### config.mk
export PLATFORM = ihp-sg13g2
export DESIGN_NAME = gray_sync_rx
export DESIGN_NICKNAME = d
export VERILOG_FILES = /design/src/rtl/gray_sync_rx.sv
export SDC_FILE = /design/constraint.sdc
export NUM_CORES = 1
export LEC_CHECK = 0
export ABC_AREA = 1
export BUFFER_PORTS_ARGS = -buffer_cell sg13g2_buf_2
export CORE_AREA = 20 20 89 92
export CTS_CLUSTER_SIZE = 6
export DETAILED_ROUTE_END_ITERATION = 7
export DIE_AREA = 0 0 109 112
export GPL_ROUTABILITY_DRIVEN = 0
export GPL_TIMING_DRIVEN = 0
export PLACE_DENSITY = 0.79
export SLEW_MARGIN = 0
export SYNTH_ARGS = -nofsm -noshare
export SYNTH_HDL_FRONTEND = slang
export SYNTH_SLANG_ARGS = --single-unit
### constraint.sdc
create_clock -name clk -period 3.3 [get_ports clk]
set_clock_uncertainty 0.05 [all_clocks]
set_input_delay 0.33 -clock clk [delete_from_list [all_inputs] [get_ports clk]]
set_output_delay 0.33 -clock clk [all_outputs]
set_load 0.02 [all_outputs]
### src/rtl/gray_sync_rx.sv
// Receive side of a gray-coded counter crossing: synchronises a foreign-domain gray value,
// decodes it to binary, reports per-update step size and flags illegal multi-bit transitions.
module gray_sync_rx #(
   parameter int WIDTH       = 4,
   parameter int SYNC_STAGES = 2
) (
   input  logic             clk,
   input  logic             reset_n,
   input  logic [WIDTH-1:0] gray_in,
   input  logic             error_clear,
   output logic [WIDTH-1:0] gray_sync,
   output logic [WIDTH-1:0] binary_out,
   output logic             valid,
   output logic             changed,
   output logic [WIDTH-1:0] delta,
   output logic             error
);

   localparam int CNT_W = $clog2(SYNC_STAGES + 1);
   localparam logic [CNT_W-1:0] FILL_LAST = CNT_W'(SYNC_STAGES - 1);
   localparam logic [CNT_W-1:0] CNT_ONE   = CNT_W'(1);

   typedef enum logic [1:0] {
      ST_FILL  = 2'b00,
      ST_PRIME = 2'b01,
      ST_TRACK = 2'b10
   } state_t;

   function automatic logic [WIDTH-1:0] gray_to_bin(input logic [WIDTH-1:0] g);
      logic [WIDTH-1:0] b;
      b[WIDTH-1] = g[WIDTH-1];
      for (int i = WIDTH - 2; i >= 0; i--) begin
         b[i] = b[i+1] ^ g[i];
      end
      return b;
   endfunction

   // More than one bit set in d: clearing the lowest set bit leaves something behind.
   function automatic logic multi_bit(input logic [WIDTH-1:0] d);
      return ((d & (d - {{(WIDTH-1){1'b0}}, 1'b1})) != {WIDTH{1'b0}});
   endfunction

   logic [SYNC_STAGES-1:0][WIDTH-1:0] sync_r;
   state_t                            state_r, state_s;
   logic [CNT_W-1:0]                  fill_cnt_r, fill_cnt_s;
   logic [WIDTH-1:0]                  bin_r, bin_s;
   logic [WIDTH-1:0]                  prev_r, prev_s;
   logic [WIDTH-1:0]                  delta_r, delta_s;
   logic                              valid_r, valid_s;
   logic                              changed_r, changed_s;
   logic                              error_r, error_s;
   logic [WIDTH-1:0]                  gray_sync_s;
   logic [WIDTH-1:0]                  decoded_s;

   assign gray_sync_s = sync_r[SYNC_STAGES-1];
   assign decoded_s   = gray_to_bin(gray_sync_s);

   // Synchroniser chain, free-running regardless of FSM state.
   always_ff @(posedge clk or negedge reset_n) begin
      if (!reset_n) begin
         for (int i = 0; i < SYNC_STAGES; i++) begin
            sync_r[i] <= {WIDTH{1'b0}};
         end
      end else begin
         sync_r[0] <= gray_in;
         for (int i = 1; i < SYNC_STAGES; i++) begin
            sync_r[i] <= sync_r[i-1];
         end
      end
   end

   // State and output registers.
   always_ff @(posedge clk or negedge reset_n) begin
      if (!reset_n) begin
         state_r    <= ST_FILL;
         fill_cnt_r <= {CNT_W{1'b0}};
         bin_r      <= {WIDTH{1'b0}};
         prev_r     <= {WIDTH{1'b0}};
         delta_r    <= {WIDTH{1'b0}};
         valid_r    <= 1'b0;
         changed_r  <= 1'b0;
         error_r    <= 1'b0;
      end else begin
         state_r    <= state_s;
         fill_cnt_r <= fill_cnt_s;
         bin_r      <= bin_s;
         prev_r     <= prev_s;
         delta_r    <= delta_s;
         valid_r    <= valid_s;
         changed_r  <= changed_s;
         error_r    <= error_s;
      end
   end

   // Next-state and next-output logic.
   always_comb begin
      state_s    = state_r;
      fill_cnt_s = fill_cnt_r;
      bin_s      = bin_r;
      prev_s     = prev_r;
      delta_s    = delta_r;
      valid_s    = valid_r;
      changed_s  = changed_r;
      error_s    = error_r;
      case (state_r)
         ST_FILL: begin
            fill_cnt_s = fill_cnt_r + CNT_ONE;
            if (fill_cnt_r == FILL_LAST) begin
               state_s = ST_PRIME;
            end else begin
               state_s = ST_FILL;
            end
         end
         ST_PRIME: begin
            bin_s   = decoded_s;
            prev_s  = gray_sync_s;
            valid_s = 1'b1;
            state_s = ST_TRACK;
         end
         ST_TRACK: begin
            bin_s  = decoded_s;
            prev_s = gray_sync_s;
            if (decoded_s != bin_r) begin
               changed_s = 1'b1;
               delta_s   = decoded_s - bin_r;
            end else begin
               changed_s = 1'b0;
               delta_s   = {WIDTH{1'b0}};
            end
            // A fresh violation wins over a simultaneous clear.
            if (multi_bit(gray_sync_s ^ prev_r)) begin
               error_s = 1'b1;
            end else if (error_clear) begin
               error_s = 1'b0;
            end else begin
               error_s = error_r;
            end
         end
         default: begin
            state_s    = ST_FILL;
            fill_cnt_s = {CNT_W{1'b0}};
            valid_s    = 1'b0;
            changed_s  = 1'b0;
            delta_s    = {WIDTH{1'b0}};
            error_s    = 1'b0;
         end
      endcase
   end

   assign gray_sync  = gray_sync_s;
   assign binary_out = bin_r;
   assign valid      = valid_r;
   assign changed    = changed_r;
   assign delta      = delta_r;
   assign error      = error_r;

endmodule
# [Yosys cells after proc, flatten, opt, wreduce, memory -nomap -nowiden]
# Index checks and enable logic that the tools add are counted.
[totals] regBits=27
[classes] n_addsub=3 n_eq_ne=5 mux=11 bitwise_logic=6 n_reduce_logical=6
[ops] cell="$pmux 4 s2" count=1
[ops] cell="$pmux 1 s2" count=3
[ops] cell="$pmux 2 s3" count=1
[ops] cell="$reduce_or 2->1" count=3
[ops] cell="$and 4x4->4" count=1
[ops] cell="$eq 2x1->1 const B" count=2
[ops] cell="$mux 1" count=4
[ops] cell="$mux 4" count=1
[ops] cell="$ne 4x4->1" count=1
[ops] cell="$pmux 2 s2" count=1
[ops] cell="$reduce_bool 4->1" count=1
[ops] cell="$sub 4x1->4 const B" count=1
[ops] cell="$sub 4x4->4" count=1
[ops] cell="$xor 4x4->4" count=1
[ops] cell="$ne 3x3->1 const B" count=1
[ops] cell="$xor 1x1->1" count=3
[ops] cell="$add 2x1->2 const B" count=1
[ops] cell="$eq 2x2->1 const B" count=1
[ops] cell="$logic_not 2->1" count=1
[ops] cell="$reduce_and 2->1" count=1
[ops] cell="$not 1->1" count=1

# [Depth between registers and ports, before layout]
# Gate-level depths: netlist of the first run.
[depth] ltp_word=6 depth_mapped=13 depth_no_buf=13

# [Worst setup path after synthesis of the first run]
# OpenSTA, ideal clock, no wires.
[synth_path] path_kind="reg2reg" from="register sync_r, in the netlist gray_sync[2]" to="register delta_r[3], in the netlist delta[3]" setup_ns=0.120 arrival_ns=0.933 slack_ns=2.198 stages_incl_launch_ff=14 path_cell_list="dfrbpq_1 -> inv_4 -> nand2_2 -> nand2_2 -> nand2_2 -> nand2_2 -> nand2_2 -> nand3_1 -> nand2_2 -> nand3_1 -> nand2_1 -> nand2_1 -> nand3_1 -> nand2_1"
[synth_between] elab_chain_len=6
[synth_rtl] element="start: declaration" line_no="43" text="logic [SYNC_STAGES-1:0][WIDTH-1:0] sync_r;"
[synth_rtl] element="start signal: indexed assignment" line_no="62" text="sync_r[i] <= {WIDTH{1'b0}};"
[synth_rtl] element="start signal: indexed assignment" line_no="67" text="sync_r[i] <= sync_r[i-1];"
[synth_rtl] element="$xor 1x1->1 (*)" line_no="33" text="b[i] = b[i+1] ^ g[i];"
[synth_rtl] element="$xor 1x1->1 (2 in a row)" line_no="33"
[synth_rtl] element="$sub 4x4->4 or $ne 4x4->1 (tied branches)" line_no="125, 123"
[synth_rtl] element="$mux 4 (*)" line_no="123" text="if (decoded_s != bin_r) begin"
[synth_rtl] element="$pmux 4 s2 (*)" line_no="105" text="case (state_r)"
[synth_rtl] element="end signal: assignment" line_no="79" text="delta_r <= {WIDTH{1'b0}};"
[synth_rtl] element="end signal: assignment" line_no="88" text="delta_r <= delta_s;"
[synth_rtl] element="end: declaration" line_no="48" text="logic [WIDTH-1:0] delta_r, delta_s;"
# Every way passes the cells marked *; elsewhere a longest branch is shown, timed or not.
# A chain may end at the register's enable or synchronous reset.

# [Worst setup path in the final report of the first run]
[layout_path] from="register state_r[1]" to="register prev_r[2]"
[layout_between] elab_chain_len=2
[layout_rtl] element="start: declaration" line_no="44" text="state_t state_r, state_s;"
[layout_rtl] element="start signal: assignment" line_no="84" text="state_r <= state_s;"
[layout_rtl] element="$eq 2x2->1 or $eq 2x1->1 (tied branches)" line_no="105"
[layout_rtl] element="$reduce_or 2->1 (no line) (*)"
[layout_rtl] element="end signal: assignment" line_no="78" text="prev_r <= {WIDTH{1'b0}};"
[layout_rtl] element="end signal: assignment" line_no="87" text="prev_r <= prev_s;"
[layout_rtl] element="end: declaration" line_no="47" text="logic [WIDTH-1:0] prev_r, prev_s;"
# Marks and branches as above.

==> metrics.log, run 1 <==
INFO  metric final_nets = 160
INFO  metric register_area = 1270 sq um
INFO  metric port-buffer-count = 21
INFO  metric final.setup.tns = 0 ns
INFO  metric detailedPlace.worstSlack = 2.03 ns
INFO  metric cts-root-buf = sg13g2_buf_2
INFO  metric all_layer_global_routing_usage = 4.24%
INFO  metric worst_hold_path_type = register to register
INFO  metric drt_first_iter_violations = 44
INFO  metric detail_route.wl_per_cell = 21.6 microns
INFO  metric clk-insertion-delay-late = 0.21 ns
INFO  metric crit_required = 3.33 ns
INFO  metric first_pass_grt_wire_length = 5.49 mm
INFO  metric total_leakage_power = 157 nW
INFO  metric postSynthRegisterBits = 26
INFO  metric worst-slew-pin-transition = 0.227 ns
INFO  metric post_layout_nonfiller_instances = 153
INFO  metric cts_buffers = 5
INFO  metric taps = 0
INFO  metric grt_setup_unrepaired = no
INFO  metric report.final.hold_viol_count = 0
INFO  metric cpMostUsedCell = sg13g2_buf_1
INFO  metric cp-end-kind = register
INFO  metric clock_tree.buffer_depth = 2
INFO  metric worstSetupPathType = register to register
INFO  metric detail-route-antenna-nets = 0
INFO  metric drt-vias-per-instance = 5.79
INFO  metric die_extent_in_y = 112 microns
INFO  metric drt_first_pass_iters = 4
INFO  metric mean_syn_cell_area = 17.4 sq um
INFO  metric fin_crit_sh = 38.6%
INFO  metric startpoint_type = register
INFO  metric multi_input_area = 688 sq um
INFO  metric finalWorstPathRequiredPeriod = 1.27 ns
INFO  metric totalPowerFinal = 613 uW
INFO  metric worst-path-max-fanout = 8
INFO  metric final_core_util = 50.6%
INFO  metric coreArea = 4670 sq um
INFO  metric critical_path.n_buffers_inverters = 4
INFO  metric postCtsHoldBufs = 0
INFO  metric dpl.hpwl = 2.66 mm
INFO  metric die_x = 109 microns
INFO  metric post_cts.resized_instances = 0
INFO  metric critical_path.top_delay_family = buffers and inverters
INFO  metric synthToLayoutAreaGrowth = 14.0%
INFO  metric drc_errors = 0
INFO  metric setup_slack = 2.03 ns
INFO  metric cp_slowest_cell = sg13g2_dfrbpq_1
INFO  metric die_area = 12200 sq um
INFO  metric tritoncts = done
INFO  metric maxClockFrequency = 0.785 GHz
INFO  metric final_wirelength = 3.30 mm
INFO  metric outcome = completed
INFO  metric io-pin-count = 22
INFO  metric cp.arrival = 1.31 ns
INFO  metric cts.htree.levels = 2
INFO  metric row_count = 18
INFO  metric place_inst = 146
INFO  metric synth_area = 2070 sq um
INFO  metric pin_count_of_the_biggest_net_entering_global_routing = 9
INFO  metric fin_worst_hold_slack = 0.147 ns
INFO  metric via_count_of_the_first_global_routing_pass = 878
INFO  metric total_number_of_vias = 886
INFO  metric fraction_of_the_yosys_area_taken_by_sequential_cells = 61.4%
INFO  metric worst_slew_margin_rel = 90.9%
INFO  metric cts_setup_buffers = 0
INFO  metric warning_count_from_the_yosys_run = 1
INFO  metric vdd_drop_max = 2.63 mV
INFO  metric timing.critical_path.cells = inv_2 -> buf_1 -> nor2_2 -> nor2_1 -> buf_1 -> buf_1 -> nand2_1 -> o21ai_1
INFO  metric globalRouteOverflowTotal = 0
INFO  metric cpPeakStageDelay = 0.21 ns
INFO  metric slew_violations = 0
INFO  metric postLayoutCellArea = 2360 sq um
INFO  metric num-fill-cells = 263
INFO  metric antenna_diodes = 0
INFO  metric cts.sinks = 26
INFO  metric postPlaceCellArea = 2310 sq um
INFO  metric antenna_violations_before_repair = 0
INFO  metric synth.lib_cells_used.distinct = 19
INFO  metric drive_above_1_share = 24.8%
INFO  metric floorplan.initialDensity = 44.4%
INFO  metric clkTransAtPathRegs = 0.08 ns
INFO  metric syn-instance-count = 119
INFO  metric finalSetupViolCount = 0
INFO  metric power_density = 259 nW/um^2
INFO  metric cap_viol_max_count = 0
INFO  metric synthesis.nets = 126
INFO  metric max_fanout_violation_count = 0
==> final timing paths <==
| kind | startpoint | end | slack, ns | cells past startpoint |
|---|---|---|---|---|
| setup / recovery | state_r[1] | prev_r[2] | 2.03 | 8 |
| hold / removal | sync_r[0] | gray_sync[0] | 0.15 | 0 |
| setup reg to reg | state_r[1] | prev_r[2] | 2.03 | 8 |
| hold reg to reg | sync_r[0] | gray_sync[0] | 0.15 | 0 |
| max in group asynchronous | reset_n | gray_sync[2] | 2.27 | 4 |
| min in group asynchronous | reset_n | state_r[0] | 0.38 | 2 |
==> synthesized netlist by cell type <==
master | instances | area (sq um)
sg13g2_a21o_1 | 1 | 12.7
sg13g2_a21oi_1 | 4 | 36.3
sg13g2_and2_1 | 2 | 18.1
sg13g2_buf_1 | 6 | 43.5
sg13g2_dfrbpq_1 | 26 | 1270
sg13g2_inv_1 | 8 | 43.5
sg13g2_inv_2 | 2 | 14.5
sg13g2_inv_4 | 1 | 10.9
sg13g2_nand2_1 | 21 | 152
sg13g2_nand2_2 | 7 | 76.2
sg13g2_nand2b_1 | 1 | 9.07
sg13g2_nand3_1 | 9 | 81.6
sg13g2_nor2_1 | 7 | 50.8
sg13g2_nor2_2 | 1 | 10.9
sg13g2_nor2b_1 | 1 | 9.07
sg13g2_nor4_1 | 1 | 10.9
sg13g2_o21ai_1 | 15 | 136
sg13g2_or2_2 | 1 | 10.9
sg13g2_xnor2_1 | 5 | 72.6
==> per-layer routing <==
metal | track usage, % | vias to the layer above | routed length (microns)
Metal5 | 0 | - | 0
Metal4 | 0.203 | 0 | 147
Metal3 | 5.95 | 26 | 1350
Metal2 | 11.7 | 394 | 1810
Metal1 | - | 466 | -
==> flip-flops by register name, summed over array words and instances, names as in the netlist <==
signal      flops
error           1
gray_sync       4
valid           1
state_r         2
prev_r          3
sync_r          4
delta           4
changed         1
binary_out      4
fill_cnt_r      2
==> cells by family (layout without fill, tap and decap cells) <==
group                  count (synthesis)  in the layout  share of synthesized area [%]
flip-flops                            26             26                           61.4
XOR/XNOR                               5              5                           3.50
buffers and inverters                 17             51                           5.42
AND/OR/NAND/NOR                       51             51                           20.7
AO/OA/AOI/OAI                         20             20                           8.92
==> cell usage in the layout (no fill, tap or decap) <==
| cell | instances |
|---|---|
| sg13g2_a21o_1 | 1 |
| sg13g2_a21oi_1 | 4 |
| sg13g2_and2_1 | 2 |
| sg13g2_buf_1 | 12 |
| sg13g2_buf_2 | 26 |
| sg13g2_dfrbpq_1 | 26 |
| sg13g2_inv_1 | 10 |
| sg13g2_inv_2 | 2 |
| sg13g2_inv_4 | 1 |
| sg13g2_nand2_1 | 21 |
| sg13g2_nand2_2 | 7 |
| sg13g2_nand2b_1 | 1 |
| sg13g2_nand3_1 | 9 |
| sg13g2_nor2_1 | 7 |
| sg13g2_nor2_2 | 1 |
| sg13g2_nor2b_1 | 1 |
| sg13g2_nor4_1 | 1 |
| sg13g2_o21ai_1 | 15 |
| sg13g2_or2_2 | 1 |
| sg13g2_xnor2_1 | 5 |
==> report_power, final <==
group,total (mW),switching [mW],internal [mW]
Sequential,0.445,0.00940,0.436
Combinational,0.0709,0.0425,0.0284
Clock,0.0967,0.0642,0.0323
==> final cells by class <==
type                    instances  share of cell area [%]
plain buffers                   6                    1.84
clock buffers                   5                    1.92
clock inverters                 2                   0.460
inverters                      11                    2.92
multi-input cells              76                    29.1
flip-flops and latches         26                    53.9
repair buffers                 27                    9.90
(Power assumes the default switching activity.)
==> inputs of run 2 (changes only) <==
- ABC_AREA: 1 -> 0
- CORE_AREA: 20 20 89 92 -> 20 20 91 94
- DIE_AREA: 0 0 109 112 -> 0 0 111 114
- PLACE_DENSITY: 0.79 -> 0.78
- clock period: 3.3 -> 1.2 ns (I/O delays scaled with it)
==> metrics.log, run 2 <==
INFO  metric report.final.hold_viol_count = 0
INFO  metric maxClockFrequency = 0.883 GHz
INFO  metric post-synth-top-count-cell = sg13g2_dfrbpq_1
INFO  metric finalWorstPathRequiredPeriod = 1.13 ns
INFO  metric postLayoutCellArea = 2540 sq um
INFO  metric synthDominantAreaCellType = sg13g2_dfrbpq_1
INFO  metric synthesis.nets = 122
INFO  metric cts.htree.levels = 2
INFO  metric cpPeakStageDelay = 0.23 ns
INFO  metric total_number_of_vias = 887
INFO  metric cp.arrival = 1.15 ns
INFO  metric io-pin-count = 22
INFO  metric antenna_diodes = 0
INFO  metric final.setup.tns = 0 ns
INFO  metric synth_top_cells_by_count = 26 x sg13g2_dfrbpq_1, 12 x sg13g2_o21ai_1, 11 x sg13g2_nand2_1, 9 x sg13g2_inv_1
INFO  metric worst_hold_path_type = primary input to register
INFO  metric synth_area = 2150 sq um
INFO  metric clkTransAtPathRegs = 0.05 ns
INFO  metric coreArea = 4800 sq um
INFO  metric die_extent_in_y = 114 microns
INFO  metric synthToLayoutAreaGrowth = 18.4%
INFO  metric row_count = 18
INFO  metric fin_worst_hold_slack = 0.108 ns
INFO  metric startpoint_type = register
INFO  metric slew_violations = 0
INFO  metric worstSetupPathType = register to register
INFO  metric max_fanout_violation_count = 0
INFO  metric critical_path.n_buffers_inverters = 3
INFO  metric drive_above_1_share = 20.1%
INFO  metric mostFrequentLayoutCells = 24 x sg13g2_dfrbpq_1, 21 x sg13g2_buf_2, 14 x sg13g2_buf_1
INFO  metric final_wirelength = 3.57 mm
INFO  metric yosys-top-cells-area = sg13g2_dfrbpq_1 59%, sg13g2_o21ai_1 5.1%, sg13g2_xnor2_1 4.7%, sg13g2_xor2_1 4.1%, sg13g2_nand2_1 3.7%
INFO  metric cts.sinks = 26
INFO  metric postPlaceCellArea = 2370 sq um
INFO  metric first_pass_grt_wire_length = 5.57 mm
INFO  metric critical_path.top_delay_family = buffers and inverters
INFO  metric drt_first_pass_iters = 4
INFO  metric cts-root-buf = sg13g2_buf_4
INFO  metric timing.critical_path.cells = inv_1 -> buf_1 -> nand2_1 -> and2_2 -> inv_1 -> nor2_1 -> a21oi_1
INFO  metric cp_slowest_cell = sg13g2_dfrbpq_1
INFO  metric globalRouteOverflowTotal = 0
INFO  metric die_x = 111 microns
INFO  metric pin_count_of_the_biggest_net_entering_global_routing = 9
INFO  metric ys_dominant_reg_cell = sg13g2_dfrbpq_1
INFO  metric layout_commonest_cell = sg13g2_dfrbpq_1
INFO  metric fin_crit_sh = 94.4%
INFO  metric grt_setup_unrepaired = no
INFO  metric worst_slew_margin_rel = 91.2%
INFO  metric outcome = completed
INFO  metric cts_buffers = 5
INFO  metric mean_syn_cell_area = 18.7 sq um
INFO  metric all_layer_global_routing_usage = 4.20%
INFO  metric port-buffer-count = 21
INFO  metric clock_tree.buffer_depth = 2
INFO  metric detail-route-antenna-nets = 0
INFO  metric via_count_of_the_first_global_routing_pass = 883
INFO  metric synth.lib_cells_used.distinct = 22
INFO  metric die_area = 12700 sq um
INFO  metric taps = 0
INFO  metric clk-insertion-delay-late = 0.19 ns
INFO  metric power_density = 742 nW/um^2
INFO  metric total_leakage_power = 155 nW
INFO  metric cpMostUsedCell = sg13g2_inv_1
INFO  metric warning_count_from_the_yosys_run = 1
INFO  metric vdd_drop_max = 8.81 mV
INFO  metric num-fill-cells = 269
INFO  metric cp-end-kind = register
INFO  metric cap_viol_max_count = 0
INFO  metric finalSetupViolCount = 0
INFO  metric dpl.hpwl = 2.67 mm
INFO  metric worst-slew-pin-transition = 0.222 ns
INFO  metric postSynthRegisterBits = 26
INFO  metric floorplan.initialDensity = 44.7%
INFO  metric drc_errors = 0
INFO  metric crit_required = 1.22 ns
INFO  metric antenna_violations_before_repair = 0
INFO  metric fraction_of_the_yosys_area_taken_by_sequential_cells = 59.3%
INFO  metric synthDominantCellAreaShare = 59.3%
INFO  metric final_nets = 161
INFO  metric detail_route.wl_per_cell = 23.2 microns
INFO  metric syn-instance-count = 115
INFO  metric drt-vias-per-instance = 5.76
INFO  metric worst-path-max-fanout = 8
INFO  metric drt_first_iter_violations = 58
INFO  metric tritoncts = done
[run 2: path summary, 6_finish.rpt]
kind / startpoint / end / slack (ns) / cells past startpoint
min reg2reg: sync_r[0] / gray_sync[0] / 0.15 / 0
max: state_r[1] / binary_out[2] / 0.07 / 7
min in group asynchronous: reset_n / sync_r[2] / 0.20 / 2
min: error_clear / error / 0.11 / 4
max in group asynchronous: reset_n / changed / 0.52 / 3
max reg2reg: state_r[1] / binary_out[2] / 0.07 / 7
[run 2: where the power goes]
| group | switching (mW) | internal [mW] |
|---|---|---|
| sequential | 0.0419 | 1.23 |
| combinational | 0.153 | 0.123 |
| clock | 0.174 | 0.159 |
| total | 0.369 | 1.52 |
[run 2: metal layers]
metal	up-vias	wire length [microns]	track usage [%]
Metal2	388	1920	11.2
Metal3	19	1540	6.33
Metal1	480	-	-
Metal5	-	0	0
Metal4	0	107	0
[run 2: kinds of logic after synthesis]
kind of cell              share of synthesized area [%]
AOI/OAI and AO/OA                                  10.7
xor gates and xnor gates                           8.79
buffers and inverters                              4.65
DFF                                                59.3
muxes                                              2.54
and+or+nand+nor                                    13.9
[run 2: layout make-up]
cell class / instances / area (sq um) / area share [%]
Buffer: 6 / 43.5 / 1.71
Clock buffer: 5 / 72.6 / 2.86
Clock inverter: 2 / 10.9 / 0.428
Inverter: 9 / 49.0 / 1.93
Multi-Input combinational cell: 73 / 775 / 30.5
Sequential cell: 26 / 1280 / 50.3
Timing Repair Buffer: 33 / 314 / 12.3
[run 2: through the flow]
stage,utilization (%),setup WS (ns),power [mW],instances
after floorplan,-,0.0532,1.44,115
after global placement,48.7,-0.0795,1.54,136
after detailed placement,49.4,-0.121,1.55,141
after CTS,52.8,0.0141,1.90,154
after global routing,52.9,0.00478,1.97,154
final,52.9,0.0676,1.89,154
[run 2: what timing repair did]
action | CTS | global route
setup buffers | 3 | 0
hold buffers | 4 | 0
resized for setup | 0 | 3
pin swaps | 2 | 2
setup endpoints to repair | 5 | 5
endpoints found under the hold margin | 4 | 0
[run 2: worst reg2reg max path: cells and delay by family (launching register included)]
kind	cells	stage delay, ns
compound gates	1	0.08
flops	1	0.23
buf+inv	3	0.33
simple gates	3	0.31
==> inputs of run 3 (changes only) <==
- MAX_ROUTING_LAYER: unset -> Metal4
- PLACE_DENSITY: 0.78 -> unset
- PLACE_DENSITY_LB_ADDON: unset -> 0.1
==> metrics.log, run 3 (same netlist as run 2, synthesis figures left out) <==
INFO  metric outcome = completed
INFO  metric worst-slew-pin-transition = 0.232 ns
INFO  metric place_inst = 142
INFO  metric detail_route.wirelength.metal2 = 1.92 mm
INFO  metric wl_metal3 = 1.53 mm
INFO  metric fin_crit_sh = 92.6%
INFO  metric drt-vias-per-instance = 5.72
INFO  metric post_layout_nonfiller_instances = 157
INFO  metric slew_violations = 0
INFO  metric drive_above_1_share = 21.7%
INFO  metric intPower = 1.52 mW
INFO  metric synthToLayoutAreaGrowth = 19.9%
INFO  metric all_layer_global_routing_usage = 5.96%
INFO  metric die_area = 12700 sq um
INFO  metric startpoint_type = register
INFO  metric drt_first_iter_violations = 93
INFO  metric cpMostUsedCell = sg13g2_nand3_1
INFO  metric cp_slowest_cell = sg13g2_or4_1
INFO  metric total_number_of_vias = 898
INFO  metric via_count_of_the_first_global_routing_pass = 931
INFO  metric power_density = 736 nW/um^2
INFO  metric total_leakage_power = 153 nW
INFO  metric clk-insertion-delay-late = 0.20 ns
INFO  metric grt_setup_unrepaired = no
INFO  metric cp-end-kind = register
INFO  metric antenna_violations_before_repair = 0
INFO  metric max_fanout_violation_count = 0
INFO  metric drt_first_pass_iters = 4
INFO  metric power_switching = 375 uW
INFO  metric register_area = 1280 sq um
INFO  metric globalRouteOverflowTotal = 0
INFO  metric cts.htree.levels = 2
INFO  metric fin_worst_hold_slack = 0.0995 ns
INFO  metric worst_slew_margin_rel = 90.8%
INFO  metric final_wirelength = 3.55 mm
INFO  metric maxClockFrequency = 0.900 GHz
INFO  metric pwr-share-seq = 67.3%
INFO  metric finalSetupViolCount = 0
INFO  metric die_x = 111 microns
INFO  metric cts_buffers = 5
INFO  metric clock_tree.buffer_depth = 2
INFO  metric io-pin-count = 22
INFO  metric worstSetupPathType = register to register
INFO  metric critical_path.top_delay_family = simple AND/OR/NAND/NOR gates
INFO  metric cts.sinks = 26
INFO  metric clkTransAtPathRegs = 0.05 ns
INFO  metric tritoncts = done
INFO  metric wl_metal4 = 109 microns
INFO  metric detail_route.wl_per_cell = 22.6 microns
INFO  metric final_nets = 164
INFO  metric cap_viol_max_count = 0
INFO  metric vdd_drop_max = 6.40 mV
INFO  metric swShare = 19.8%
INFO  metric taps = 0
INFO  metric layout_commonest_cell = sg13g2_dfrbpq_1
INFO  metric floorplan.initialDensity = 44.7%
INFO  metric port-buffer-count = 21
INFO  metric final.setup.tns = 0 ns
INFO  metric combinationalPowerShare = 14.5%
INFO  metric cp.arrival = 1.14 ns
INFO  metric timing.critical_path.cells = buf_1 -> nand3_1 -> inv_1 -> a221oi_1 -> or4_1 -> nand3_1
INFO  metric die_extent_in_y = 114 microns
INFO  metric critical_path.n_buffers_inverters = 2
INFO  metric pin_count_of_the_biggest_net_entering_global_routing = 9
INFO  metric first_pass_grt_wire_length = 5.67 mm
INFO  metric clock_power_share = 18.2%
INFO  metric coreArea = 4800 sq um
INFO  metric dpl.hpwl = 2.59 mm
INFO  metric detail-route-antenna-nets = 0
INFO  metric drc_errors = 0
INFO  metric worst-path-max-fanout = 8
INFO  metric crit_required = 1.23 ns
INFO  metric antenna_diodes = 0
INFO  metric setup_slack = 0.0889 ns
INFO  metric worst_hold_path_type = primary input to register
INFO  metric finalWorstPathRequiredPeriod = 1.11 ns
INFO  metric multi_input_area = 780 sq um
INFO  metric row_count = 18
INFO  metric detailedPlace.worstSlack = -0.120 ns
INFO  metric mostFrequentLayoutCells = 24 x sg13g2_dfrbpq_1, 23 x sg13g2_buf_2, 15 x sg13g2_buf_1
INFO  metric cpPeakStageDelay = 0.21 ns
INFO  metric num-fill-cells = 267
INFO  metric cts-root-buf = sg13g2_buf_4
INFO  metric topRoutingLayerUsed = Metal4
INFO  metric final_core_util = 53.6%
INFO  metric report.final.hold_viol_count = 0
## run 3: cell type report
type | instances | area share [%]
sequential | 26 | 49.6
clock buffer | 5 | 2.82
inverter | 9 | 1.90
buffer | 6 | 1.69
multi-input combinational | 73 | 30.3
clock inverter | 2 | 0.423
timing repair buffer | 36 | 13.2
## run 3: final timing paths
path / start / end / slack (ns) / cells after the start
max in group asynchronous: reset_n / binary_out[1] / 0.67 / 3
setup / recovery: gray_sync[0] / delta[3] / 0.09 / 6
setup reg to reg: gray_sync[0] / delta[3] / 0.09 / 6
min in group asynchronous: reset_n / valid / 0.30 / 3
hold reg to reg: sync_r[0] / gray_sync[0] / 0.15 / 0
hold / removal: error_clear / error / 0.1 / 4
## run 3: per-stage QoR
stage               total power, mW  area, sq um
detailed placement             1.55         2380
finish                         1.89         2570
global placement               1.54         2340
floorplan                      1.44         2150
CTS                            1.91         2560
global route                   1.98         2570
## run 3: timing repair
action	4_1_cts	5_1_grt
gates cloned	0	0
setup buffers	5	0
pin swaps	2	1
hold endpoints to repair	4	0
resized for setup	1	4
hold buffers	4	0
setup endpoints to repair	6	5
## run 3: metal layers
metal	vias up	GRT usage, %
Metal1	488	-
Metal2	383	11.4
Metal3	27	6.33
Metal4	0	0
Metal5	-	-
## run 3: worst min-delay path, stage by stage
cell and delay, ns:
sg13g2_buf_2 0.05, sg13g2_o21ai_1 0.05, sg13g2_nand2_1 0.05, sg13g2_o21ai_1 0.04
## run 3: power groups by stage
stage | combinational [mW] | clock [mW] | sequential (mW)
after CTS | 0.279 | 0.358 | 1.27
final | 0.275 | 0.345 | 1.27
after detailed placement | 0.259 | 0 | 1.29
after floorplan | 0.124 | 0 | 1.32
after global routing | 0.306 | 0.390 | 1.28
after global placement | 0.253 | 0 | 1.29
